## config.mk

```make
export PLATFORM = asap7
export DESIGN_NAME = lfsr_ctrl
export DESIGN_NICKNAME = d
export VERILOG_FILES = /design/src/rtl/lfsr_pkg.sv /design/src/rtl/lfsr_core.sv /design/src/rtl/lfsr_ctrl.sv
export SDC_FILE = /design/constraint.sdc
export NUM_CORES = 1
export LEC_CHECK = 0
export BUFFER_PORTS_ARGS = -buffer_cell BUFx2_ASAP7_75t_R
export CELL_PAD_IN_SITES_DETAIL_PLACEMENT = 1
export CELL_PAD_IN_SITES_GLOBAL_PLACEMENT = 1
export CORE_ASPECT_RATIO = 1.25
export CORE_MARGIN = 2
export CORE_UTILIZATION = 49
export CORNER = BC
export CTS_CLUSTER_SIZE = 28
export DETAILED_ROUTE_END_ITERATION = 12
export PLACE_DENSITY_LB_ADDON = 0.08
export RECOVER_POWER = 100
export REMOVE_ABC_BUFFERS = 1
export SLEW_MARGIN = 20
export SYNTH_ARGS = -nofsm -noshare
export SYNTH_HDL_FRONTEND = slang
export SYNTH_HIERARCHICAL = 1
export SYNTH_MINIMUM_KEEP_SIZE = 0
export SYNTH_SLANG_ARGS = --single-unit
```

## constraint.sdc

```tcl
# times in ps, capacitances in fF
create_clock -name clk -period 520 [get_ports clk]
set_input_delay 104 -clock clk [delete_from_list [all_inputs] [get_ports clk]]
set_output_delay 104 -clock clk [all_outputs]
set_load 5 [all_outputs]
```

## src/rtl/lfsr_pkg.sv

```systemverilog
// Shared types, mode encodings and feedback-tap function for the LFSR controller.
package lfsr_pkg;

   typedef enum logic [2:0] {
      S_IDLE,
      S_LOAD,
      S_MEASURE,
      S_STREAM,
      S_FINISH
   } state_e;

   localparam logic MODE_MEASURE = 1'b0;
   localparam logic MODE_STREAM  = 1'b1;

   // Feedback bit for a maximal-length Fibonacci LFSR of width n; s is zero-extended state.
   function automatic logic tap_fb(input int n, input logic [7:0] s);
      logic fb;
      case (n)
         2:       fb = s[1] ^ s[0];
         3:       fb = s[2] ^ s[1];
         4:       fb = s[3] ^ s[2];
         5:       fb = s[4] ^ s[2];
         6:       fb = s[5] ^ s[4];
         7:       fb = s[6] ^ s[5];
         8:       fb = s[7] ^ s[5] ^ s[4] ^ s[3];
         default: fb = 1'b0;
      endcase
      return fb;
   endfunction

endpackage

```

## src/rtl/lfsr_core.sv

```systemverilog
// LFSR datapath: load has priority over step; state resets to all ones.
module lfsr_core
   import lfsr_pkg::*;
#(
   parameter int N = 4
) (
   input  logic         clk,
   input  logic         reset_n,
   input  logic         load_i,
   input  logic         step_i,
   input  logic [N-1:0] seed_i,
   output logic [N-1:0] state_o,
   output logic [N-1:0] next_state_o
);

   logic [N-1:0] state_q, state_d;
   logic [7:0]   state_ext;

   assign state_ext    = 8'(state_q);
   assign next_state_o = {state_q[N-2:0], tap_fb(N, state_ext)};
   assign state_o      = state_q;

   always_comb begin
      state_d = state_q;
      if (load_i)      state_d = seed_i;
      else if (step_i) state_d = next_state_o;
   end

   always_ff @(posedge clk or negedge reset_n) begin
      if (!reset_n) state_q <= '1;
      else          state_q <= state_d;
   end

endmodule

```

## src/rtl/lfsr_ctrl.sv

```systemverilog
// Sequencer for an LFSR core: measures the period from a seed, or streams words over valid/ready.
//   state   | meaning
//   IDLE    | waiting for start; latches seed/mode/count
//   LOAD    | core loads latched seed; results cleared
//   MEASURE | core steps each cycle until it returns to the seed or times out
//   STREAM  | presents core state as a word; steps on each handshake
//   FINISH  | one-cycle done pulse
module lfsr_ctrl
   import lfsr_pkg::*;
#(
   parameter int N     = 4,
   parameter int CNT_W = N + 1
) (
   input  logic             clk,
   input  logic             reset_n,
   input  logic             start_i,
   input  logic             mode_i,
   input  logic [N-1:0]     seed_i,
   input  logic [CNT_W-1:0] count_i,
   output logic             busy_o,
   output logic             done_o,
   output logic [CNT_W-1:0] period_o,
   output logic             pass_o,
   output logic             err_zero_o,
   output logic [N-1:0]     word_data_o,
   output logic             word_valid_o,
   input  logic             word_ready_i
);

   localparam logic [CNT_W-1:0] FULL   = CNT_W'(2**N);
   localparam logic [CNT_W-1:0] MAXLEN = CNT_W'(2**N - 1);

   state_e           state_q, state_d;
   logic             mode_q, mode_d;
   logic [N-1:0]     seed_q, seed_d;
   logic [CNT_W-1:0] cnt_q, cnt_d;
   logic [CNT_W-1:0] rem_q, rem_d;
   logic [CNT_W-1:0] period_q, period_d;
   logic             pass_q, pass_d;
   logic             err_zero_q, err_zero_d;
   logic [CNT_W-1:0] cnt_inc;
   logic             core_load, core_step;
   logic [N-1:0]     core_state, core_next;

   lfsr_core #(.N(N)) u_core (
      .clk          (clk),
      .reset_n      (reset_n),
      .load_i       (core_load),
      .step_i       (core_step),
      .seed_i       (seed_q),
      .state_o      (core_state),
      .next_state_o (core_next)
   );

   assign cnt_inc = cnt_q + CNT_W'(1);

   always_comb begin
      state_d    = state_q;
      mode_d     = mode_q;
      seed_d     = seed_q;
      cnt_d      = cnt_q;
      rem_d      = rem_q;
      period_d   = period_q;
      pass_d     = pass_q;
      err_zero_d = err_zero_q;
      core_load  = 1'b0;
      core_step  = 1'b0;
      case (state_q)
         S_IDLE: begin
            if (start_i) begin
               mode_d = mode_i;
               seed_d = seed_i;
               rem_d  = count_i;
               if (seed_i == '0) begin
                  err_zero_d = 1'b1;
                  period_d   = '0;
                  pass_d     = 1'b0;
                  state_d    = S_FINISH;
               end else begin
                  state_d = S_LOAD;
               end
            end
         end
         S_LOAD: begin
            core_load  = 1'b1;
            period_d   = '0;
            pass_d     = 1'b0;
            err_zero_d = 1'b0;
            cnt_d      = '0;
            if (mode_q == MODE_MEASURE) state_d = S_MEASURE;
            else if (rem_q == '0)       state_d = S_FINISH;
            else                        state_d = S_STREAM;
         end
         S_MEASURE: begin
            core_step = 1'b1;
            cnt_d     = cnt_inc;
            // Match is checked on the post-step state, so the period is the step count.
            if (core_next == seed_q) begin
               period_d = cnt_inc;
               pass_d   = (cnt_inc == MAXLEN);
               state_d  = S_FINISH;
            end else if (cnt_inc == FULL) begin
               period_d = '0;
               pass_d   = 1'b0;
               state_d  = S_FINISH;
            end
         end
         S_STREAM: begin
            if (word_ready_i) begin
               core_step = 1'b1;
               rem_d     = rem_q - CNT_W'(1);
               if (rem_q == CNT_W'(1)) state_d = S_FINISH;
            end
         end
         S_FINISH: state_d = S_IDLE;
         default:  state_d = S_IDLE;
      endcase
   end

   always_ff @(posedge clk or negedge reset_n) begin
      if (!reset_n) begin
         state_q    <= S_IDLE;
         mode_q     <= MODE_MEASURE;
         seed_q     <= '0;
         cnt_q      <= '0;
         rem_q      <= '0;
         period_q   <= '0;
         pass_q     <= 1'b0;
         err_zero_q <= 1'b0;
      end else begin
         state_q    <= state_d;
         mode_q     <= mode_d;
         seed_q     <= seed_d;
         cnt_q      <= cnt_d;
         rem_q      <= rem_d;
         period_q   <= period_d;
         pass_q     <= pass_d;
         err_zero_q <= err_zero_d;
      end
   end

   assign busy_o       = (state_q != S_IDLE);
   assign done_o       = (state_q == S_FINISH);
   assign word_valid_o = (state_q == S_STREAM);
   assign word_data_o  = word_valid_o ? core_state : '0;
   assign period_o     = period_q;
   assign pass_o       = pass_q;
   assign err_zero_o   = err_zero_q;

endmodule

```

==> impl_metrics.toml, run 1 <==
[yosys]
synth_compound_area_share_pct = 24.1
synth-adder-area-share_pct = 0
synth_comb_area_leader = "compound AO/OA/AOI/OAI gates"
yosysTopAreaCell = "DFFASRHQNx1"
synth_area_sq_um = 26.9
ys_seq_area_share_pct = 40.8
synthTopCellsByArea = "DFFASRHQNx1 41%, AO21x1 6.2%, INVx1 5.8%"
netlist_instances = 205
yosysWarningCount = 33
synth_cell_types = 30
syn-mean-instance-area_sq_um = 0.131
ys_ff_latch = 29
synth_simple_gate_area_share_pct = 19.8
synth-xor-area-share_pct = 4.76
synth_top_area_share_pct = 40.8

[detailed_routing]
route.m4.wl_microns = 53
drt_iter0_markers = 13
firstDrtPassIters = 3
totalWireLength_microns = 561
vias = 1928
detail-route-antenna-nets = 0
m2_length_microns = 198
route.m3.wl_microns = 296
routedWlPerCell_microns = 1.79
avgViaCountPerCell = 6.16
drc_errors = 0

[floorplanning]
design.die.area_sq_um = 131
die_h_microns = 12.3
initial_core_util_pct = 50.9
io_pins = 28
die_w_microns = 10.6
row_count = 30
core_sq_um = 52.9

[clocking]
cts_buffer_depth = 2
clk_pin_slew_ps = 23
postCtsSetupBuffers = 0
cts_buffers = 5
clk_latency_ps = 38
clockRootBuffer = "BUFx2"
cts_resized = 0
hold_buffers = 0
cts.sinks = 29
cts_htree_levels = 2
tritoncts = "built"

[power_and_ir_drop]
p_per_area_mw_per_mm2 = 16000
ir_drop_mv = 2.48
power.leakage_nw = 14.5

[worst_setup_path]
arrival_ps = 274
rrSetupSlack_ps = 271
startpoint = "state_q[1]"
r2r-start = "state_q[1]"
slowest_stage = "DFFASRHQNx1"
cp-start-kind = "register"
r2r_cells = 4
critical-path-max-stage-delay_ps = 84
worstPathRequired_ps = 416
worst-path-stages = 4
crit_family = "simple AND/OR/NAND/NOR gates"
worst-path-buf-inv = 2
crit_chain = "NOR2x1 -> NAND2x1 -> INVx1 -> BUFx2"
critPathCaptureType = "output pin"
endpoint = "word_valid_o"
r2r-end = "state_q[2]"
crit_path_max_fanout = 15
crit_type = "reg2out"

[finish]
nets = 266
layout_common_cells = "36 x INVx1, 32 x BUFx2, 29 x DFFASRHQNx1, 29 x TIEHIx1, 19 x AO21x1"
drive_above_1_share_pct = 24.9
stdcell_area_sq_um = 31.4
n_fill_cell = 440
multi_input_area_sq_um = 13.1
instances_no_fill = 313
syn2layout_area_growth_pct = 16.4
seqCellArea_sq_um = 11.0
diodes = 0
layout_commonest_cell = "INVx1"
utilization_pct = 59.3

[place]
hpwl_microns = 433
gp_congestion = 0.533
io_buffers = 27
dp_slack_ps = 191
post_dp_cell_area_sq_um = 30.7
dp.cells = 305

[timing]
worstMarginPinSlew_ps = 106
period_share_pct = 72.7
rsz0062_at_grt = "no"
fmax_mhz = 2650
hold_viol_final = 0
skew_ps = 3.05
slew_viol_final = 0
fin_tns_setup_ps = 0
min_period_ps = 378
setup_slack_ps = 142
setup_viol = 0
slew_headroom_pct = 66.8

[global_routing]
grt_pass1_vias = 1887
globalRouteOverflowTotal = 0
grt_util_all_layers_pct = 5.30
grt_pass1_wl_microns = 896
grt_max_degree = 30

[min_path]
hold_class = "reg2reg"

[run]
cap_violations = 0

[status]
status = "complete, no violations"
stage by stage:
stage | power (mW) | hold WS, ps
2_1_floorplan | 0.405 | 36.9
3_3_place_gp | 0.444 | 38.1
3_5_place_dp | 0.448 | 38.8
4_1_cts | 0.503 | 39.0
5_1_grt | 0.521 | 40.1
6_report | 0.502 | 38.8
kinds of logic (layout without fill, tap and decap cells):
family                 after synthesis  after routing
flip-flops                          29             29
buffers and inverters               50             71
XOR/XNOR                             8              8
AND/OR/NAND/NOR                     58             58
AO/OA/AOI/OAI                       58             58
other                                2             29
routing by layer:
metal	global-route usage (%)	part of all wire (%)
M5	1.47	2.3
M3	11.3	53
M4	2.65	9.4
M6	0	0
M7	0	0
M2	10.3	35
cell type report:
cell class | count | area share [%]
Tie cell | 29 | 4.04
Clock buffer | 6 | 1.72
Multi-Input combinational cell | 124 | 41.8
Sequential cell | 29 | 35.0
Clock inverter | 2 | 0.511
Inverter | 36 | 5.02
Timing Repair Buffer | 27 | 6.27
Tap cell | 60 | 5.58
worst register-to-register path: stages (launching register included):
cell and delay (ps):
DFFASRHQNx1 84, NOR2x1 49, NAND2x1 59, AO21x1 21, AND4x1 22
state kept, by name, summed over array words and instances (netlist names):
register,flops
cnt_q,5
err_zero_o,1
mode_q,1
pass_o,1
period_o,5
rem_q,5
seed_q,4
state_q,3
u_core/state_o,4
synthesized netlist by cell type:
library cell  instances
AO22x1                3
XNOR2x2               7
OAI22x1               5
OR2x2                 2
DFFASRHQNx1          29
BUFx6f                1
BUFx2                10
OR4x2                 2
BUFx4f                1
OAI21x1              10
OA21x2                5
AO32x1                2
OA211x2               6
NAND2x1               7
AO21x1               19
AND2x2                4
BUFx3                 2
TIEHIx1               2
XOR2x2                1
INVx1                36
AND3x1               12
AOI22x1               4
OR3x4                 1
AND4x1                6
AOI211x1              1
NOR2x1                9
OR5x1                 1
OR3x1                11
OR4x1                 3
AOI21x1               3
how the worst min path moves through the flow:
stage / start / endpoint / depth (start not counted)
2_1_floorplan: pass_o / pass_o / 1
6_report: pass_o / pass_o / 1
3_5_place_dp: period_o[3] / period_o[3] / 1
3_3_place_gp: pass_o / pass_o / 1
5_1_grt: period_o[3] / period_o[3] / 1
4_1_cts: period_o[3] / period_o[3] / 1
where the power goes:
| group | leakage (nW) | internal (mW) | switching, mW | total [mW] |
|---|---|---|---|---|
| Sequential | 3.21 | 0.119 | 0.0558 | 0.175 |
| Combinational | 10.9 | 0.131 | 0.139 | 0.271 |
| Clock | 0.484 | 0.0238 | 0.0327 | 0.0564 |
| Total | 14.5 | 0.274 | 0.228 | 0.502 |
Note: power is estimated with default switching activity, not from simulation.
==> run 2: changes to the inputs <==
--- a/config.mk
+++ b/config.mk
@@ -10,7 +10,7 @@
 export CELL_PAD_IN_SITES_GLOBAL_PLACEMENT = 1
 export CORE_ASPECT_RATIO = 1.25
 export CORE_MARGIN = 2
-export CORE_UTILIZATION = 49
+export CORE_UTILIZATION = 46
 export CORNER = BC
 export CTS_CLUSTER_SIZE = 28
 export DETAILED_ROUTE_END_ITERATION = 12
==> constraint.sdc (replaced) <==
# times in ps, capacitances in fF
create_clock -name clk -period 370 [get_ports clk]
set_input_delay 74 -clock clk [delete_from_list [all_inputs] [get_ports clk]]
set_output_delay 74 -clock clk [all_outputs]
set_load 5 [all_outputs]
==> impl_metrics.toml, run 2 (synthesis gave the netlist of run 1 again) <==
[status]
status = "complete, no violations"

[worst_setup_path]
cp-start-kind = "register"
critPathCaptureType = "output pin"
crit_path_max_fanout = 14
startpoint = "state_q[0]"
arrival_ps = 264
crit_chain = "NOR2x1 -> NAND2x1 -> INVx1 -> BUFx2"
slowest_stage = "DFFASRHQNx1"
critical-path-max-stage-delay_ps = 79
r2r-start = "state_q[0]"
worstPathRequired_ps = 296
worst-path-buf-inv = 2
rrSetupSlack_ps = 130
crit_family = "simple AND/OR/NAND/NOR gates"
crit_type = "reg2out"

[clocking]
clk_pin_slew_ps = 20
cts_htree_levels = 2
cts.sinks = 29
clk_latency_ps = 37
cts_resized = 0
hold_buffers = 0
tritoncts = "built"
postCtsSetupBuffers = 0
cts_buffer_depth = 2
cts_buffers = 5
clockRootBuffer = "BUFx2"

[min_path]
hold_class = "reg2reg"
hold_start = "period_o[4]"

[detailed_routing]
drt_iter0_markers = 47
avgViaCountPerCell = 6.12
drc_errors = 0
vias = 1934
totalWireLength_microns = 564
detail-route-antenna-nets = 0
routedWlPerCell_microns = 1.78
firstDrtPassIters = 3

[timing]
period_share_pct = 91.2
slew_headroom_pct = 67.6
fin_tns_setup_ps = 0
rsz0062_at_grt = "no"
worstMarginPinSlew_ps = 104
slew_viol_final = 0
setup_viol = 0
min_period_ps = 338
fmax_mhz = 2960
skew_ps = 2.94
hold_viol_final = 0

[power_and_ir_drop]
switching_share_pct = 44.7
seq_power_share_pct = 32.5
ir_drop_mv = 2.95
power_frac_clock_pct = 10.5
power.leakage_nw = 14.6
p_int_uw = 388
pwr-share-comb_pct = 57.0
p_per_area_mw_per_mm2 = 22300
p_switching_uw = 314

[floorplanning]
core_sq_um = 56.5
initial_core_util_pct = 47.7
design.die.area_sq_um = 136
die_h_microns = 12.6
row_count = 31
io_pins = 28
die_w_microns = 10.8

[place]
gp_congestion = 0.535
io_buffers = 27
hpwl_microns = 433
dp.cells = 309

[finish]
instances_no_fill = 316
drive_above_1_share_pct = 25.2
diodes = 0
n_fill_cell = 443
nets = 268
syn2layout_area_growth_pct = 16.9
layout_commonest_cell = "INVx1"
layout_common_cells = "36 x INVx1, 34 x BUFx2, 29 x DFFASRHQNx1, 29 x TIEHIx1, 19 x AO21x1"

[global_routing]
grt_util_all_layers_pct = 5.12
grt_max_degree = 30
globalRouteOverflowTotal = 0
grt_pass1_vias = 1904
grt_pass1_wl_microns = 915

[run]
cap_violations = 0
[run 2: cell count changes in the layout (fill, tap and decap cells not counted), sizes merged]
cell  change
BUF       +3
INV       -2
[run 2: worst reg2reg max path, stage delays in order, from the launching register on]
cell	delay (ps)
DFFASRHQNx1	79
NOR2x1	49
NAND2x1	56
AO21x1	22
AND4x1	23
[run 2: cell type report]
type	instances	area, sq um	area share, %
Multi-Input combinational cell	124	13.1	41.6
Sequential cell	29	11.0	34.9
Timing Repair Buffer	29	2.13	6.76
Tap cell	62	1.81	5.74
Inverter	36	1.57	5.00
Tie cell	29	1.27	4.03
Clock buffer	7	0.612	1.94
[run 2: routing by layer]
layer / vias up / part of all wire (%) / wire, microns / track usage (%)
M1: 760 / - / - / -
M2: 1076 / 36 / 204 / 9.65
M3: 81 / 53 / 301 / 11.2
M4: 17 / 8.0 / 45 / 2.35
M5: 0 / 2.1 / 12 / 1.55
M6: 0 / 0 / 0 / 0
M7: - / 0 / 0 / 0
[run 2: final timing paths]
path                                     end  cells past startpoint
setup / recovery                word_valid_o                      4
hold / removal                   period_o[4]                      1
setup reg to reg                  state_q[2]                      4
hold reg to reg                  period_o[4]                      1
max in group asynchronous  u_core/state_o[1]                      1
min in group asynchronous             pass_o                      1
[run 2: power groups by stage]
stage	clock network [mW]	logic (mW)	registers (mW)
after floorplan	0	0.331	0.238
after global placement	0	0.400	0.231
after detailed placement	0	0.403	0.231
after CTS	0.0746	0.403	0.229
after global routing	0.0781	0.420	0.233
final	0.0735	0.401	0.228
[run 2: through the flow]
step	power (mW)	hold slack, ps	worst slack [ps]	util (%)	area [sq um]
global route	0.731	39.7	19.5	55.8	31.5
CTS	0.707	38.5	33.5	55.8	31.5
finish	0.703	38.4	32.4	55.8	31.5
floorplan	0.569	36.9	100	-	27.0
global placement	0.631	38.3	78.9	54.7	30.9
detailed placement	0.634	38.5	76.5	54.7	30.9
==> run 3: changes to the inputs <==
--- a/config.mk
+++ b/config.mk
@@ -5,7 +5,7 @@
 export SDC_FILE = /design/constraint.sdc
 export NUM_CORES = 1
 export LEC_CHECK = 0
-export BUFFER_PORTS_ARGS = -buffer_cell BUFx2_ASAP7_75t_R
+export BUFFER_PORTS_ARGS = -buffer_cell BUFx3_ASAP7_75t_R
 export CELL_PAD_IN_SITES_DETAIL_PLACEMENT = 1
 export CELL_PAD_IN_SITES_GLOBAL_PLACEMENT = 1
 export CORE_ASPECT_RATIO = 1.25
==> impl_metrics.toml, run 3 (synthesis gave the netlist of run 1 again) <==
[global_routing]
grt_util_all_layers_pct = 5.03
grt_max_degree = 30
grt_pass1_vias = 1929
globalRouteOverflowTotal = 0
grt_pass1_wl_microns = 912

[worst_setup_path]
rrSetupSlack_ps = 132
arrival_ps = 261
crit_type = "reg2out"
cp-start-kind = "register"
crit_path_max_fanout = 14
slowest_stage = "DFFASRHQNx1"
critPathCaptureType = "output pin"
critical-path-max-stage-delay_ps = 80
r2r_cells = 4
r2r-end = "rem_q[3]"
crit_chain = "NOR2x1 -> NAND2x1 -> INVx1 -> BUFx2"
worstPathRequired_ps = 296
r2r-start = "state_q[0]"

[clocking]
clk_pin_slew_ps = 22
clk_latency_ps = 37
cts_buffer_depth = 2
cts_resized = 0
postCtsSetupBuffers = 0
clockRootBuffer = "BUFx2"
hold_buffers = 0
cts_buffers = 5
tritoncts = "built"
cts.sinks = 29
cts_htree_levels = 2

[floorplanning]
core_sq_um = 56.5
row_count = 31
design.die.area_sq_um = 136
initial_core_util_pct = 47.7
io_pins = 28
die_w_microns = 10.8
die_h_microns = 12.6

[detailed_routing]
detail-route-antenna-nets = 0
drt_iter0_markers = 50
drc_errors = 0
firstDrtPassIters = 2
vias = 1950
avgViaCountPerCell = 6.17
routedWlPerCell_microns = 1.75
totalWireLength_microns = 554

[min_path]
holdPathStages = 1
holdPathEnd = "period_o[3]"
hold_start = "period_o[3]"
hold_class = "reg2reg"

[run]
cap_violations = 0

[timing]
setup_viol = 0
slew_headroom_pct = 66.9
min_period_ps = 335
fin_tns_setup_ps = 0
skew_ps = 2.96
hold_viol_final = 0
fmax_mhz = 2990
rsz0062_at_grt = "no"
period_share_pct = 90.5
slew_viol_final = 0
setup_slack_ps = 35.2
worstMarginPinSlew_ps = 106

[finish]
syn2layout_area_growth_pct = 18.6
seqCellArea_sq_um = 11.0
drive_above_1_share_pct = 25.2
stdcell_area_sq_um = 31.9
diodes = 0
n_fill_cell = 434
multi_input_area_sq_um = 13.1
layout_commonest_cell = "INVx1"
nets = 267
instances_no_fill = 316
layout_common_cells = "36 x INVx1, 29 x DFFASRHQNx1, 29 x TIEHIx1, 20 x BUFx2, 19 x AO21x1"

[place]
dp.cells = 308
gp_congestion = 0.543
post_dp_cell_area_sq_um = 31.2
io_buffers = 27
hpwl_microns = 432
dp_slack_ps = 80.3

[power_and_ir_drop]
power.leakage_nw = 15.1
ir_drop_mv = 3.97
p_per_area_mw_per_mm2 = 22900
p_total_uw = 732

[status]
status = "complete, no violations"
-- run 3: cell types whose count changed in the layout (fill, tap and decap cells not counted) --
cell,change
BUFx2,-14
BUFx12,+1
BUFx8,+1
BUFx3,+12
-- run 3: area by class of cell --
class | count | area share [%]
tap | 62 | 5.66
tie | 29 | 3.97
multi-input combinational | 124 | 41.1
timing repair buffer | 28 | 6.98
clock buffer | 8 | 2.97
sequential | 29 | 34.4
inverter | 36 | 4.93
-- run 3: metal layers --
metal / up-vias / track usage, % / routed length [microns]
M7: - / 0 / 0
M6: 0 / 0 / 0
M5: 0 / 1.58 / 15
M4: 18 / 2.69 / 52
M3: 82 / 10.7 / 290
M2: 1091 / 9.38 / 196
M1: 759 / - / -
-- run 3: worst max-delay path by stage --
stage               slack [ps]      endpoint        from  cells past startpoint
floorplan                  100  word_valid_o  state_q[1]                      3
global placement            83  word_valid_o  state_q[0]                      4
detailed placement          80  word_valid_o  state_q[0]                      4
CTS                         35  word_valid_o  state_q[0]                      4
global route                21  word_valid_o  state_q[0]                      4
finish                      35  word_valid_o  state_q[0]                      4
-- run 3: critical path: cells and delay by family, from the launching register on --
kind | cells | cell delay (ps)
and+or+nand+nor | 2 | 100
buffers and inverters | 2 | 41
DFF | 1 | 80
-- run 3: per-stage QoR --
step / util (%) / hold slack, ps
2_1_floorplan: - / 36.9
3_3_place_gp: 55.3 / 38.1
3_5_place_dp: 55.3 / 38.7
4_1_cts: 56.9 / 38.8
5_1_grt: 56.5 / 39.9
6_report: 56.5 / 38.6
-- run 3: report_power, final --
part	switching [mW]	internal [mW]	leakage [nW]
Clock	0.0423	0.0604	0.750
Sequential	0.0681	0.167	3.21
Combinational	0.206	0.188	11.2
